File: src/rtl/encoder_32to5_scan_pkg.sv
// Shared types and helpers for the 32-to-5 scanning encoder.
package enc_pkg;
  localparam int unsigned N_IN  = 32;
  localparam int unsigned W_OUT = 5;

  typedef enum logic {ST_IDLE, ST_EMIT} state_t;

  function automatic logic popcount_is_one(input logic [N_IN-1:0] v);
    return (v != '0) && ((v & (v - N_IN'(1))) == '0);
  endfunction
endpackage

File: src/rtl/encoder_32to5_scan_if.sv
// Input-vector and index-output handshake bundle for encoder_32to5_scan.
interface encoder_32to5_scan_if;
  import enc_pkg::*;

  logic [N_IN-1:0]  din;
  logic             din_valid;
  logic             din_ready;
  logic [W_OUT-1:0] dout;
  logic             dout_valid;
  logic             dout_ready;
  logic             dout_last;

  modport slave (
    input  din, din_valid, dout_ready,
    output din_ready, dout, dout_valid, dout_last
  );

  modport master (
    output din, din_valid, dout_ready,
    input  din_ready, dout, dout_valid, dout_last
  );
endinterface

File: src/rtl/encoder_32to5_scan_prio.sv
// Combinational 32-to-5 priority encoder; MSB_FIRST selects the winning end.
module prio_enc_32
  import enc_pkg::*;
#(
  parameter bit MSB_FIRST = 1'b0
) (
  input  logic [N_IN-1:0]  vec,
  output logic [W_OUT-1:0] idx,
  output logic             any
);

  // Later assignments override earlier ones, so the loop order sets the priority.
  always_comb begin
    idx = '0;
    any = |vec;
    for (int unsigned i = 0; i < N_IN; i++) begin
      if (MSB_FIRST) begin
        if (vec[i]) idx = W_OUT'(i);
      end else begin
        if (vec[N_IN-1-i]) idx = W_OUT'(N_IN-1-i);
      end
    end
  end

endmodule

File: src/rtl/encoder_32to5_scan.sv
// Scanning encoder: emits the index of each set bit of a captured vector.
// Build option: define ENC_MSB_FIRST_EN to scan highest index first.
module encoder_32to5_scan
  import enc_pkg::*;
(
  input  logic                   clk,
  input  logic                   rst_n,
  input  logic                   en,
  encoder_32to5_scan_if.slave    bus,
  output logic                   none,
  output logic                   busy
);

`ifdef ENC_MSB_FIRST_EN
  localparam bit MSB_FIRST = 1'b1;
`else
  localparam bit MSB_FIRST = 1'b0;
`endif

  state_t           state, state_nx;
  logic [N_IN-1:0]  pend, pend_nx, clr;
  logic [W_OUT-1:0] sel;
  logic             any;
  logic             none_nx;

  prio_enc_32 #(.MSB_FIRST(MSB_FIRST)) u_prio (
    .vec(pend),
    .idx(sel),
    .any(any)
  );

  assign bus.dout       = sel;
  assign bus.dout_valid = (state == ST_EMIT);
  assign busy           = (state == ST_EMIT);
  assign bus.dout_last  = (state == ST_EMIT) && popcount_is_one(pend);
  assign bus.din_ready  = en && rst_n && (state == ST_IDLE);

  always_comb begin
    state_nx = state;
    pend_nx  = pend;
    none_nx  = 1'b0;
    clr      = '0;
    clr[sel] = 1'b1;
    if (!en) begin
      state_nx = ST_IDLE;
      pend_nx  = '0;
    end else begin
      unique case (state)
        ST_IDLE: begin
          if (bus.din_valid) begin
            pend_nx = bus.din;
            if (bus.din != '0) state_nx = ST_EMIT;
            else               none_nx  = 1'b1;
          end
        end
        ST_EMIT: begin
          if (bus.dout_ready && any) begin
            pend_nx = pend & ~clr;
            if (bus.dout_last) state_nx = ST_IDLE;
          end
        end
        default: state_nx = ST_IDLE;
      endcase
    end
  end

  always_ff @(posedge clk or negedge rst_n) begin
    if (!rst_n) begin
      state <= ST_IDLE;
      pend  <= '0;
      none  <= 1'b0;
    end else begin
      state <= state_nx;
      pend  <= pend_nx;
      none  <= none_nx;
    end
  end

endmodule

File: src/flat_wrapper.sv
// flat-port wrapper written by rule: the top's interface ports become plain ports
module encoder_32to5_scan_flat import enc_pkg::*;
  (clk, rst_n, en, none, busy, bus_din, bus_din_valid, bus_dout_ready, bus_din_ready, bus_dout, bus_dout_valid, bus_dout_last);
  encoder_32to5_scan_if bus_i ();
  input  logic clk;
  input  logic rst_n;
  input  logic en;
  output logic none;
  output logic busy;
  input wire logic [$bits(bus_i.din)-1:0] bus_din;
  input wire logic [$bits(bus_i.din_valid)-1:0] bus_din_valid;
  input wire logic [$bits(bus_i.dout_ready)-1:0] bus_dout_ready;
  output wire logic [$bits(bus_i.din_ready)-1:0] bus_din_ready;
  output wire logic [$bits(bus_i.dout)-1:0] bus_dout;
  output wire logic [$bits(bus_i.dout_valid)-1:0] bus_dout_valid;
  output wire logic [$bits(bus_i.dout_last)-1:0] bus_dout_last;
  assign bus_i.din = bus_din;
  assign bus_i.din_valid = bus_din_valid;
  assign bus_i.dout_ready = bus_dout_ready;
  assign bus_din_ready = bus_i.din_ready;
  assign bus_dout = bus_i.dout;
  assign bus_dout_valid = bus_i.dout_valid;
  assign bus_dout_last = bus_i.dout_last;
  encoder_32to5_scan u_core (.clk(clk), .rst_n(rst_n), .en(en), .bus(bus_i), .none(none), .busy(busy));
endmodule
File: config.mk
export PLATFORM = ihp-sg13g2
export DESIGN_NAME = encoder_32to5_scan_flat
export DESIGN_NICKNAME = d
export VERILOG_FILES = /design/src/rtl/encoder_32to5_scan_pkg.sv /design/src/rtl/encoder_32to5_scan_if.sv /design/src/rtl/encoder_32to5_scan_prio.sv /design/src/rtl/encoder_32to5_scan.sv /design/src/flat_wrapper.sv
export SDC_FILE = /design/constraint.sdc
export NUM_CORES = 1
export LEC_CHECK = 0
export BUFFER_PORTS_ARGS = -buffer_cell sg13g2_buf_2
export CORE_MARGIN = 22
export CORE_UTILIZATION = 30
export DETAILED_ROUTE_END_ITERATION = 6
export PLACE_DENSITY_LB_ADDON = 0.3
export RECOVER_POWER = 100
export SYNTH_ARGS = -nofsm -noshare
export SYNTH_HDL_FRONTEND = slang
export SYNTH_SLANG_ARGS = --single-unit
File: constraint.sdc
create_clock -name clk -period 3.1 [get_ports clk]
set_clock_uncertainty 0.2 [all_clocks]
set_input_delay 0.93 -clock clk [delete_from_list [all_inputs] [get_ports clk]]
set_output_delay 0.93 -clock clk [all_outputs]
set_load 0.02 [all_outputs]
Word-level counts from Yosys, hierarchy flattened
Cells that the tools add are included.

operators by class
  add/sub/neg operators = 1
  $lt $le $gt $ge = 2
  equal/unequal tests = 2
  mux-type cells = 48
  bitwise gates (word level) = 4
  reductions and logical operators = 11

operator list
  kind                                                                count
  two-way mux 5 bit                                                   32
  two-way mux 32 bit                                                  3
  bitwise AND 32 bit                                                  2
  one-hot mux 32 bit (2 select lines)                                 1
  nonzero test 32 bit                                                 2
  logical NOT 32 bit                                                  1
  NOT 32 bit                                                          1
  OR reduction 32 bit                                                 1
  subtractor 32 x 1 -> 32 bit (second input constant)                 1
  two-way mux 1 bit                                                   10
  logical AND 1 bit                                                   6
  less-than comparator 5 x 6 -> 1 bit (second input constant)         1
  inequality test 3 bit (second input constant)                       2
  demux 1 bit (select 5 bit)                                          1
  greater-or-equal comparator 5 x 1 -> 1 bit (second input constant)  1
  one-hot mux 1 bit (2 select lines)                                  1
  AND reduction 2 bit                                                 1
  NOT 1 bit                                                           1

word-level totals
  flip-flop bits (word level) = 34
  logic and storage cells = 71

Logic depth before layout (Yosys ltp)
Gate-level depths: netlist (run 1).

  word-level depth = 41
  mapped depth = 13
  depth with buffers taken out = 11

Modules after synthesis
A second synthesis (run 1) with hierarchy kept.

unflattened totals
  cells, all modules = 363
  area total of the unflattened synthesis = 4656.2 um^2

by module, submodules not included
  module              times used  cells an instance  area each (um^2)  sequential area each (um^2)
  encoder_32to5_scan  1           288                3954.1            1665.6
  prio_enc_32         1           75                 702.1             0.0

Least setup slack after synthesis (run 1)
Ideal clock, no wire load.

  path kind = register to output
  start = register u_core.pend[0]
  end = output port bus_dout_last
  arrival = 1.784 ns
  required time = 1.970 ns
  setup slack = 0.186 ns
  cell stages (with the launch flop) = 10
  path buffers = 1
  cell sequence = dfrbpq_1 > buf_8 > nor4_2 > nand4_1 > nor3_2 > nand4_1 > a221oi_1 > and4_1 > nand4_1 > nor4_2

between the ends
  cells in the longest elaborated chain, start to end = 5

ends and longest elaborated chain
  item                         line                         text
  from (decl)                  encoder_32to5_scan.sv:21     logic [N_IN-1:0] pend, pend_nx, clr;
  from (signal assigned)       encoder_32to5_scan.sv:74     pend <= pend_nx;
  subtractor 32 x 1 -> 32 bit  encoder_32to5_scan_pkg.sv:9  return (v != '0) && ((v & (v - N_IN'(1))) == '0);
  bitwise AND 32 bit           encoder_32to5_scan_pkg.sv:9
  logical NOT 32 bit           encoder_32to5_scan_pkg.sv:9
  logical AND 1 bit *          encoder_32to5_scan_pkg.sv:9
  logical AND 1 bit *          encoder_32to5_scan.sv:35     assign bus.dout_last = (state == ST_EMIT) && popcount_is_one(pend);
  to (decl)                    flat_wrapper.sv:16           output wire logic [$bits(bus_i.dout_last)-1:0] bus_dout_last;

Every way passes the cells marked *; elsewhere a longest branch is shown, timed or not.

Final worst setup path (run 1)
  start = register u_core.pend[29]
  end = output port bus_dout_last

The elaborated chain is that of the path after synthesis.

==> impl_metrics.py, run 1 <==
metrics = {
    "routing": {
        "drc": 0,
        "first_iter_violations": 199,
        "dr.pass1.iters": 5,
        "wire_per_inst_um": 28.2,
        "dr_total_vias": 3531,
        "ant_nets": 0,
        "viasPerCell": 6.40,
        "wirelength_um": 15600,
    },
    "clock_network": {
        "clk_latency_ns": 0.23,
        "clk_pin_slew_ns": 0.04,
        "cts-htree-levels": 3,
        "cts_tree": "done",
        "clockRootBuffer": "buf_4",
        "clock_path_buffers": 2,
        "hold_buffers": 0,
        "cts.sink_count": 34,
        "numCtsBuffers": 9,
    },
    "worst_setup_path": {
        "crit_buf_inv": 5,
        "start_kind": "flip-flop",
        "arrival_ns": 2.20,
        "crit_fanout": 6,
        "crit_required_ns": 1.97,
        "critPathCaptureType": "output pin",
        "regToRegStartpoint": "u_core.pend[29]",
        "r2r_end": "u_core.pend[28]",
        "cp_slowest_stage_delay_ns": 0.26,
        "r2r_cells": 34,
        "setup.worst_path.class": "flip-flop to output pin",
        "crit_slowest_cell": "dfrbpq_1",
        "path_cells": "nor2_1, a221oi_1, nor4_1, o21ai_1, buf_2, a21oi_2, buf_8, buf_1, nand3b_1, buf_1, a22oi_1, o21ai_1, nor4_2, buf_2",
        "critPathTopFamily": "compound AO/OA/AOI/OAI gates",
        "rrSetupSlack_ns": -0.18,
        "cp-startpoint": "u_core.pend[29]",
    },
    "yosys": {
        "syn_area_per_cell_um2": 13.0,
        "ys_seq_area_frac": 0.355,
        "synth_most_common_cell": "o21ai_1",
        "synth_seq_cells": 34,
        "synth_area_leaders": "dfrbpq_1, o21ai_1, a21oi_1, a22oi_1, inv_1",
        "synthCells": 361,
        "ys.flop_type": "dfrbpq_1",
        "ys_types": 26,
        "yosys-top-cells-count": "o21ai_1, inv_1, dfrbpq_1",
        "yosys_warnings": 1,
        "syn-num-nets": 398,
        "synthesis.area_um2": 4690,
        "yosys.area.top_type_share": 0.355,
        "yosysTopAreaCell": "dfrbpq_1",
    },
    "die": {
        "die_x_um": 169,
        "ios": 47,
        "die-area_um2": 28600,
        "initial_core_util": 0.311,
        "num_rows": 32,
        "taps": 0,
        "fp.dieH_um": 169,
        "core_um2": 15100,
    },
    "placement": {
        "place_area_um2": 5420,
        "place.gp.congestion": 0.528,
        "hpwl_um": 11600,
        "dp.cells": 451,
        "place_ws_ns": -0.119,
        "io_buffer_count": 46,
    },
    "layout": {
        "final_core_util": 0.422,
        "stdcell_count": 552,
        "nNetsFinal": 585,
        "diodes": 0,
        "drive_above_1_share": 0.199,
        "syn2layout_area_growth_pct": 35.8,
        "fin_area_um2": 6370,
    },
    "hold_path": {
        "hold_start": "u_core.pend[30]",
        "hp-class": "flip-flop to flip-flop",
        "hold_end": "u_core.pend[30]",
        "hold_depth": 2,
    },
    "sta": {
        "drv_fanout": 0,
        "max_slew_margin": 0.848,
        "slew_violations": 0,
        "fin_crit_sh": 1.07,
        "setup_ws_ns": -0.227,
        "finalHoldViolCount": 0,
        "finalCriticalPeriod_ns": 3.33,
        "whs_ns": 0.117,
        "worstMarginPinSlew_ns": 0.380,
        "max_freq_mhz": 301,
        "rsz0062_at_grt": "yes",
        "finalSetupViolCount": 2,
    },
    "grt": {
        "gr-usage-all-layers": 0.0738,
        "grt_overflow_total": 0,
        "grt_max_degree": 9,
        "antenna_found_initial": 0,
        "grt_pass1_vias": 3493,
        "grt_pass1_wl_um": 23700,
    },
    "power": {
        "ir_drop_v": 0.00269,
        "p_per_area_nw_per_um2": 211,
        "leakage_uw": 0.570,
    },
    "run_status": {
        "status": "complete, but fails checks",
        "failed_checks": "setup timing",
    },
    "flow_run": {
        "cap_violations": 0,
    },
}
==> registers in the layout (all words and copies together), names as in the netlist <==
name and flops:
u_core.bus.dout_valid 1, u_core.pend 32, u_core.none 1
==> what timing repair did <==
action | CTS | global route
setup buffers | 72 | 28
resized for setup | 33 | 15
endpoints found under the setup margin | 1 | 3
pin swaps | 18 | 15
==> layout by cell type, fill, tap and decap left out, types with 5 or more instances in the layout <==
master / count
buf_1: 131
buf_2: 59
inv_1: 45
o21ai_1: 42
a21oi_1: 31
nand2_1: 29
a22oi_1: 23
nor2_1: 22
dfrbpq_1: 18
dfrbpq_2: 16
nor4_1: 14
a21o_1: 12
and2_1: 11
buf_4: 11
nor4_2: 10
nand3_1: 10
nand4_1: 9
or2_1: 8
nand2b_1: 7
a221oi_1: 7
nor3_1: 5
==> final cells by class <==
cell class                      count  area [µm²]
Sequential cell                    34        1690
Clock buffer                        9         131
Fill cell                         977        8720
Inverter                           40         220
Clock inverter                      6        32.7
Timing Repair Buffer              193        1540
Multi-Input combinational cell    270        2760
==> worst reg2reg max path: cells and delay by family, from the launching register on <==
kind | cells | stage delay [ns]
compound gates | 6 | 0.63
buf+inv | 26 | 1.93
flops | 1 | 0.26
simple gates | 2 | 0.16
==> worst max-delay path by stage <==
stage / endpoint / slack, ns / cells past startpoint
after CTS: bus_dout_last / -0.13 / 12
after floorplan: bus_dout_last / 0.19 / 9
after global placement: bus_dout_last / -0.14 / 12
after global routing: u_core.pend[28] / -0.39 / 34
after detailed placement: bus_dout_last / -0.12 / 12
final: bus_dout_last / -0.23 / 14
==> cells by family after synthesis <==
kind of cell	Yosys count	synth area share
AOI/OAI and AO/OA	117	0.252
buffers and inverters	57	0.0762
DFF	34	0.355
and+or+nand+nor	153	0.316
==> per-layer routing <==
layer | wire (µm) | track usage
Metal3 | 6880 | 0.115
Metal2 | 7290 | 0.176
Metal4 | 1350 | 0.0109
Metal5 | 59 | 0.00136
==> report_power, final <==
group | switching [µW] | total, µW | internal, µW
registers | 28.4 | 663 | 634
logic | 263 | 456 | 193
clock network | 116 | 229 | 112
==> metrics by stage <==
step / total power (µW) / setup TNS [ns]
global placement: 1030 / -0.139
global route: 1410 / -0.777
floorplan: 878 / 0
CTS: 1310 / -0.277
finish: 1350 / -0.408
detailed placement: 1030 / -0.119
(Power assumes the default switching activity.)
==> run 2: changes to the inputs <==
--- a/config.mk
+++ b/config.mk
@@ -5,6 +5,7 @@
 export SDC_FILE = /design/constraint.sdc
 export NUM_CORES = 1
 export LEC_CHECK = 0
+export ABC_AREA = 1
 export BUFFER_PORTS_ARGS = -buffer_cell sg13g2_buf_2
 export CORE_MARGIN = 22
 export CORE_UTILIZATION = 30
==> run 2 against run 1 <==
Effect of this change: the flow still finishes with violations (setup timing); sequential power rose by 5.3%; first-iteration DRC count grew 5.5%; global-route usage fell by 0.84 points; critical endpoint unchanged.
==> impl_metrics.py, run 2 <==
metrics = {
    "clock_network": {
        "cts.sink_count": 34,
        "cts-htree-levels": 3,
        "numCtsBuffers": 9,
        "clock_path_buffers": 2,
        "clockRootBuffer": "buf_4",
        "hold_buffers": 0,
        "clk_latency_ns": 0.24,
        "cts_tree": "done",
        "clk_pin_slew_ns": 0.04,
    },
    "die": {
        "ios": 47,
        "die_x_um": 169,
        "taps": 0,
        "core_um2": 15100,
        "die-area_um2": 28600,
        "initial_core_util": 0.312,
        "num_rows": 32,
        "fp.dieH_um": 169,
    },
    "yosys": {
        "yosysTopAreaCell": "dfrbpq_1",
        "ys_types": 24,
        "synth_seq_cells": 34,
        "synthCells": 385,
        "syn-num-nets": 422,
        "ys.flop_type": "dfrbpq_1",
        "synth_most_common_cell": "nand2_1",
        "synthesis.area_um2": 4700,
        "yosys-top-cells-count": "nand2_1, inv_1, a21oi_1",
        "yosys.area.top_type_share": 0.354,
        "syn_area_per_cell_um2": 12.2,
        "ys_seq_area_frac": 0.354,
        "synth_area_leaders": "dfrbpq_1, nand2_2, a21oi_1, nand2_1, a22oi_1",
        "yosys_warnings": 1,
    },
    "routing": {
        "metal4RoutedLength_um": 648,
        "top_layer": "Metal4",
        "drc": 0,
        "first_iter_violations": 210,
        "wire_per_inst_um": 22.4,
        "wl_metal3_um": 6150,
        "dr.pass1.iters": 4,
        "dr_total_vias": 3383,
        "wirelength_um": 13500,
        "wl_metal2_um": 6690,
        "ant_nets": 0,
        "viasPerCell": 5.61,
    },
    "worst_setup_path": {
        "crit_fanout": 4,
        "arrival_ns": 2.57,
        "crit_slowest_cell": "dfrbpq_2",
        "cp_common_cell": "nand2_2",
        "cp_slowest_stage_delay_ns": 0.20,
        "critPathCaptureType": "output pin",
        "rrSetupSlack_ns": -0.43,
        "start_kind": "flip-flop",
        "setup.worst_path.class": "flip-flop to output pin",
        "crit_required_ns": 1.97,
    },
    "grt": {
        "antenna_found_initial": 0,
        "grt_pass1_wl_um": 21200,
        "gr-usage-all-layers": 0.0654,
        "grt_overflow_total": 0,
        "grt_max_degree": 9,
        "grt_pass1_vias": 3427,
    },
    "run_status": {
        "status": "complete, but fails checks",
        "failed_checks": "setup timing",
    },
    "sta": {
        "setup_ws_ns": -0.604,
        "worstMarginPinSlew_ns": 0.298,
        "rsz0062_at_grt": "yes",
        "max_slew_margin": 0.881,
        "slew_violations": 0,
        "drv_fanout": 0,
        "fin_crit_sh": 1.19,
        "finalCriticalPeriod_ns": 3.70,
        "finalSetupViolCount": 3,
        "finalHoldViolCount": 0,
        "max_freq_mhz": 270,
    },
    "layout": {
        "syn2layout_area_growth_pct": 41.4,
        "fin_area_um2": 6650,
        "stdcell_count": 603,
        "top_register": "u_core.pend",
        "layout_commonest_cell": "buf_1",
        "nNetsFinal": 636,
        "diodes": 0,
        "drive_above_1_share": 0.227,
        "final_core_util": 0.441,
        "final_cell_mix": "buf_1, inv_1, buf_2",
        "largest_reg_flops": 32,
    },
    "power": {
        "report.power.total_uw": 1530,
        "leakage_uw": 0.554,
        "ir_drop_v": 0.00491,
        "p_per_area_nw_per_um2": 229,
    },
    "placement": {
        "dp.cells": 548,
        "io_buffer_count": 46,
        "place_ws_ns": -0.374,
        "place_area_um2": 6000,
        "place.gp.congestion": 0.504,
        "hpwl_um": 10700,
    },
    "hold_path": {
        "hp-class": "flip-flop to flip-flop",
    },
    "flow_run": {
        "cap_violations": 0,
    },
}
==> run 2: cell count changes in the layout (fill, tap and decap cells not counted), sizes merged, moves of 16 or more <==
cell / previous run / this run
inv: 46 / 62
nand2: 30 / 87
nand3: 10 / 33
o21ai: 42 / 13
buf: 202 / 227
==> run 2: layout make-up <==
class / count / area (µm²)
fillers: 985 / 8440
clock buffers: 9 / 131
clock inverters: 6 / 32.7
flip-flops and latches: 34 / 1670
multi-input cells: 280 / 2610
inverters: 56 / 348
repair buffers: 218 / 1870
==> run 2: timing repair <==
action | 4_1_cts | 5_1_grt
endpoints found under the setup margin | 2 | 4
pin swaps | 4 | 6
resized for setup | 19 | 11
setup buffers | 38 | 9
==> run 2: cell families (layout without fill, tap and decap cells) <==
logic type,Yosys count,count (layout),synth area share
compound gates,88,88,0.182
buf+inv,71,289,0.0976
flops,34,34,0.354
simple gates,192,192,0.366
==> run 2: metal layers <==
metal / global-route usage / vias up
Metal1: - / 1755
Metal2: 0.160 / 1537
Metal3: 0.106 / 91
Metal4: 0.00221 / 0
Metal5: 0 / -
==> run 2: path summary, 6_finish.rpt <==
path                                    to            start  cells past startpoint
setup / recovery             bus_dout_last  u_core.pend[30]                     42
max in group asynchronous  u_core.pend[31]            rst_n                      5
setup reg to reg           u_core.pend[16]  u_core.pend[30]                     56
hold reg to reg             u_core.pend[9]   u_core.pend[9]                      2
min in group asynchronous   u_core.pend[8]            rst_n                      2
hold / removal              u_core.pend[9]   u_core.pend[9]                      2
==> run 2: power by group <==
group          total, µW  internal (µW)  switching, µW
registers            698            672           26.2
clock network        230            112            118
logic                598            280            318
total               1530           1060            461
==> run 2: worst max-delay path, delay by kind of cell, from the launching register on <==
| family | cells | cell delay (ns) |
|---|---|---|
| AOI/OAI and AO/OA | 1 | 0.13 |
| and+or+nand+nor | 37 | 1.66 |
| DFF | 1 | 0.20 |
| buffers and inverters | 4 | 0.32 |
==> run 2: through the flow <==
step                      setup TNS, ns  hold WS, ns
final                             -1.59        0.124
after global placement           -0.400        0.109
after CTS                         -1.63        0.127
after global routing              -2.26        0.143
after floorplan                 -0.0229       0.0873
after detailed placement         -0.374        0.115
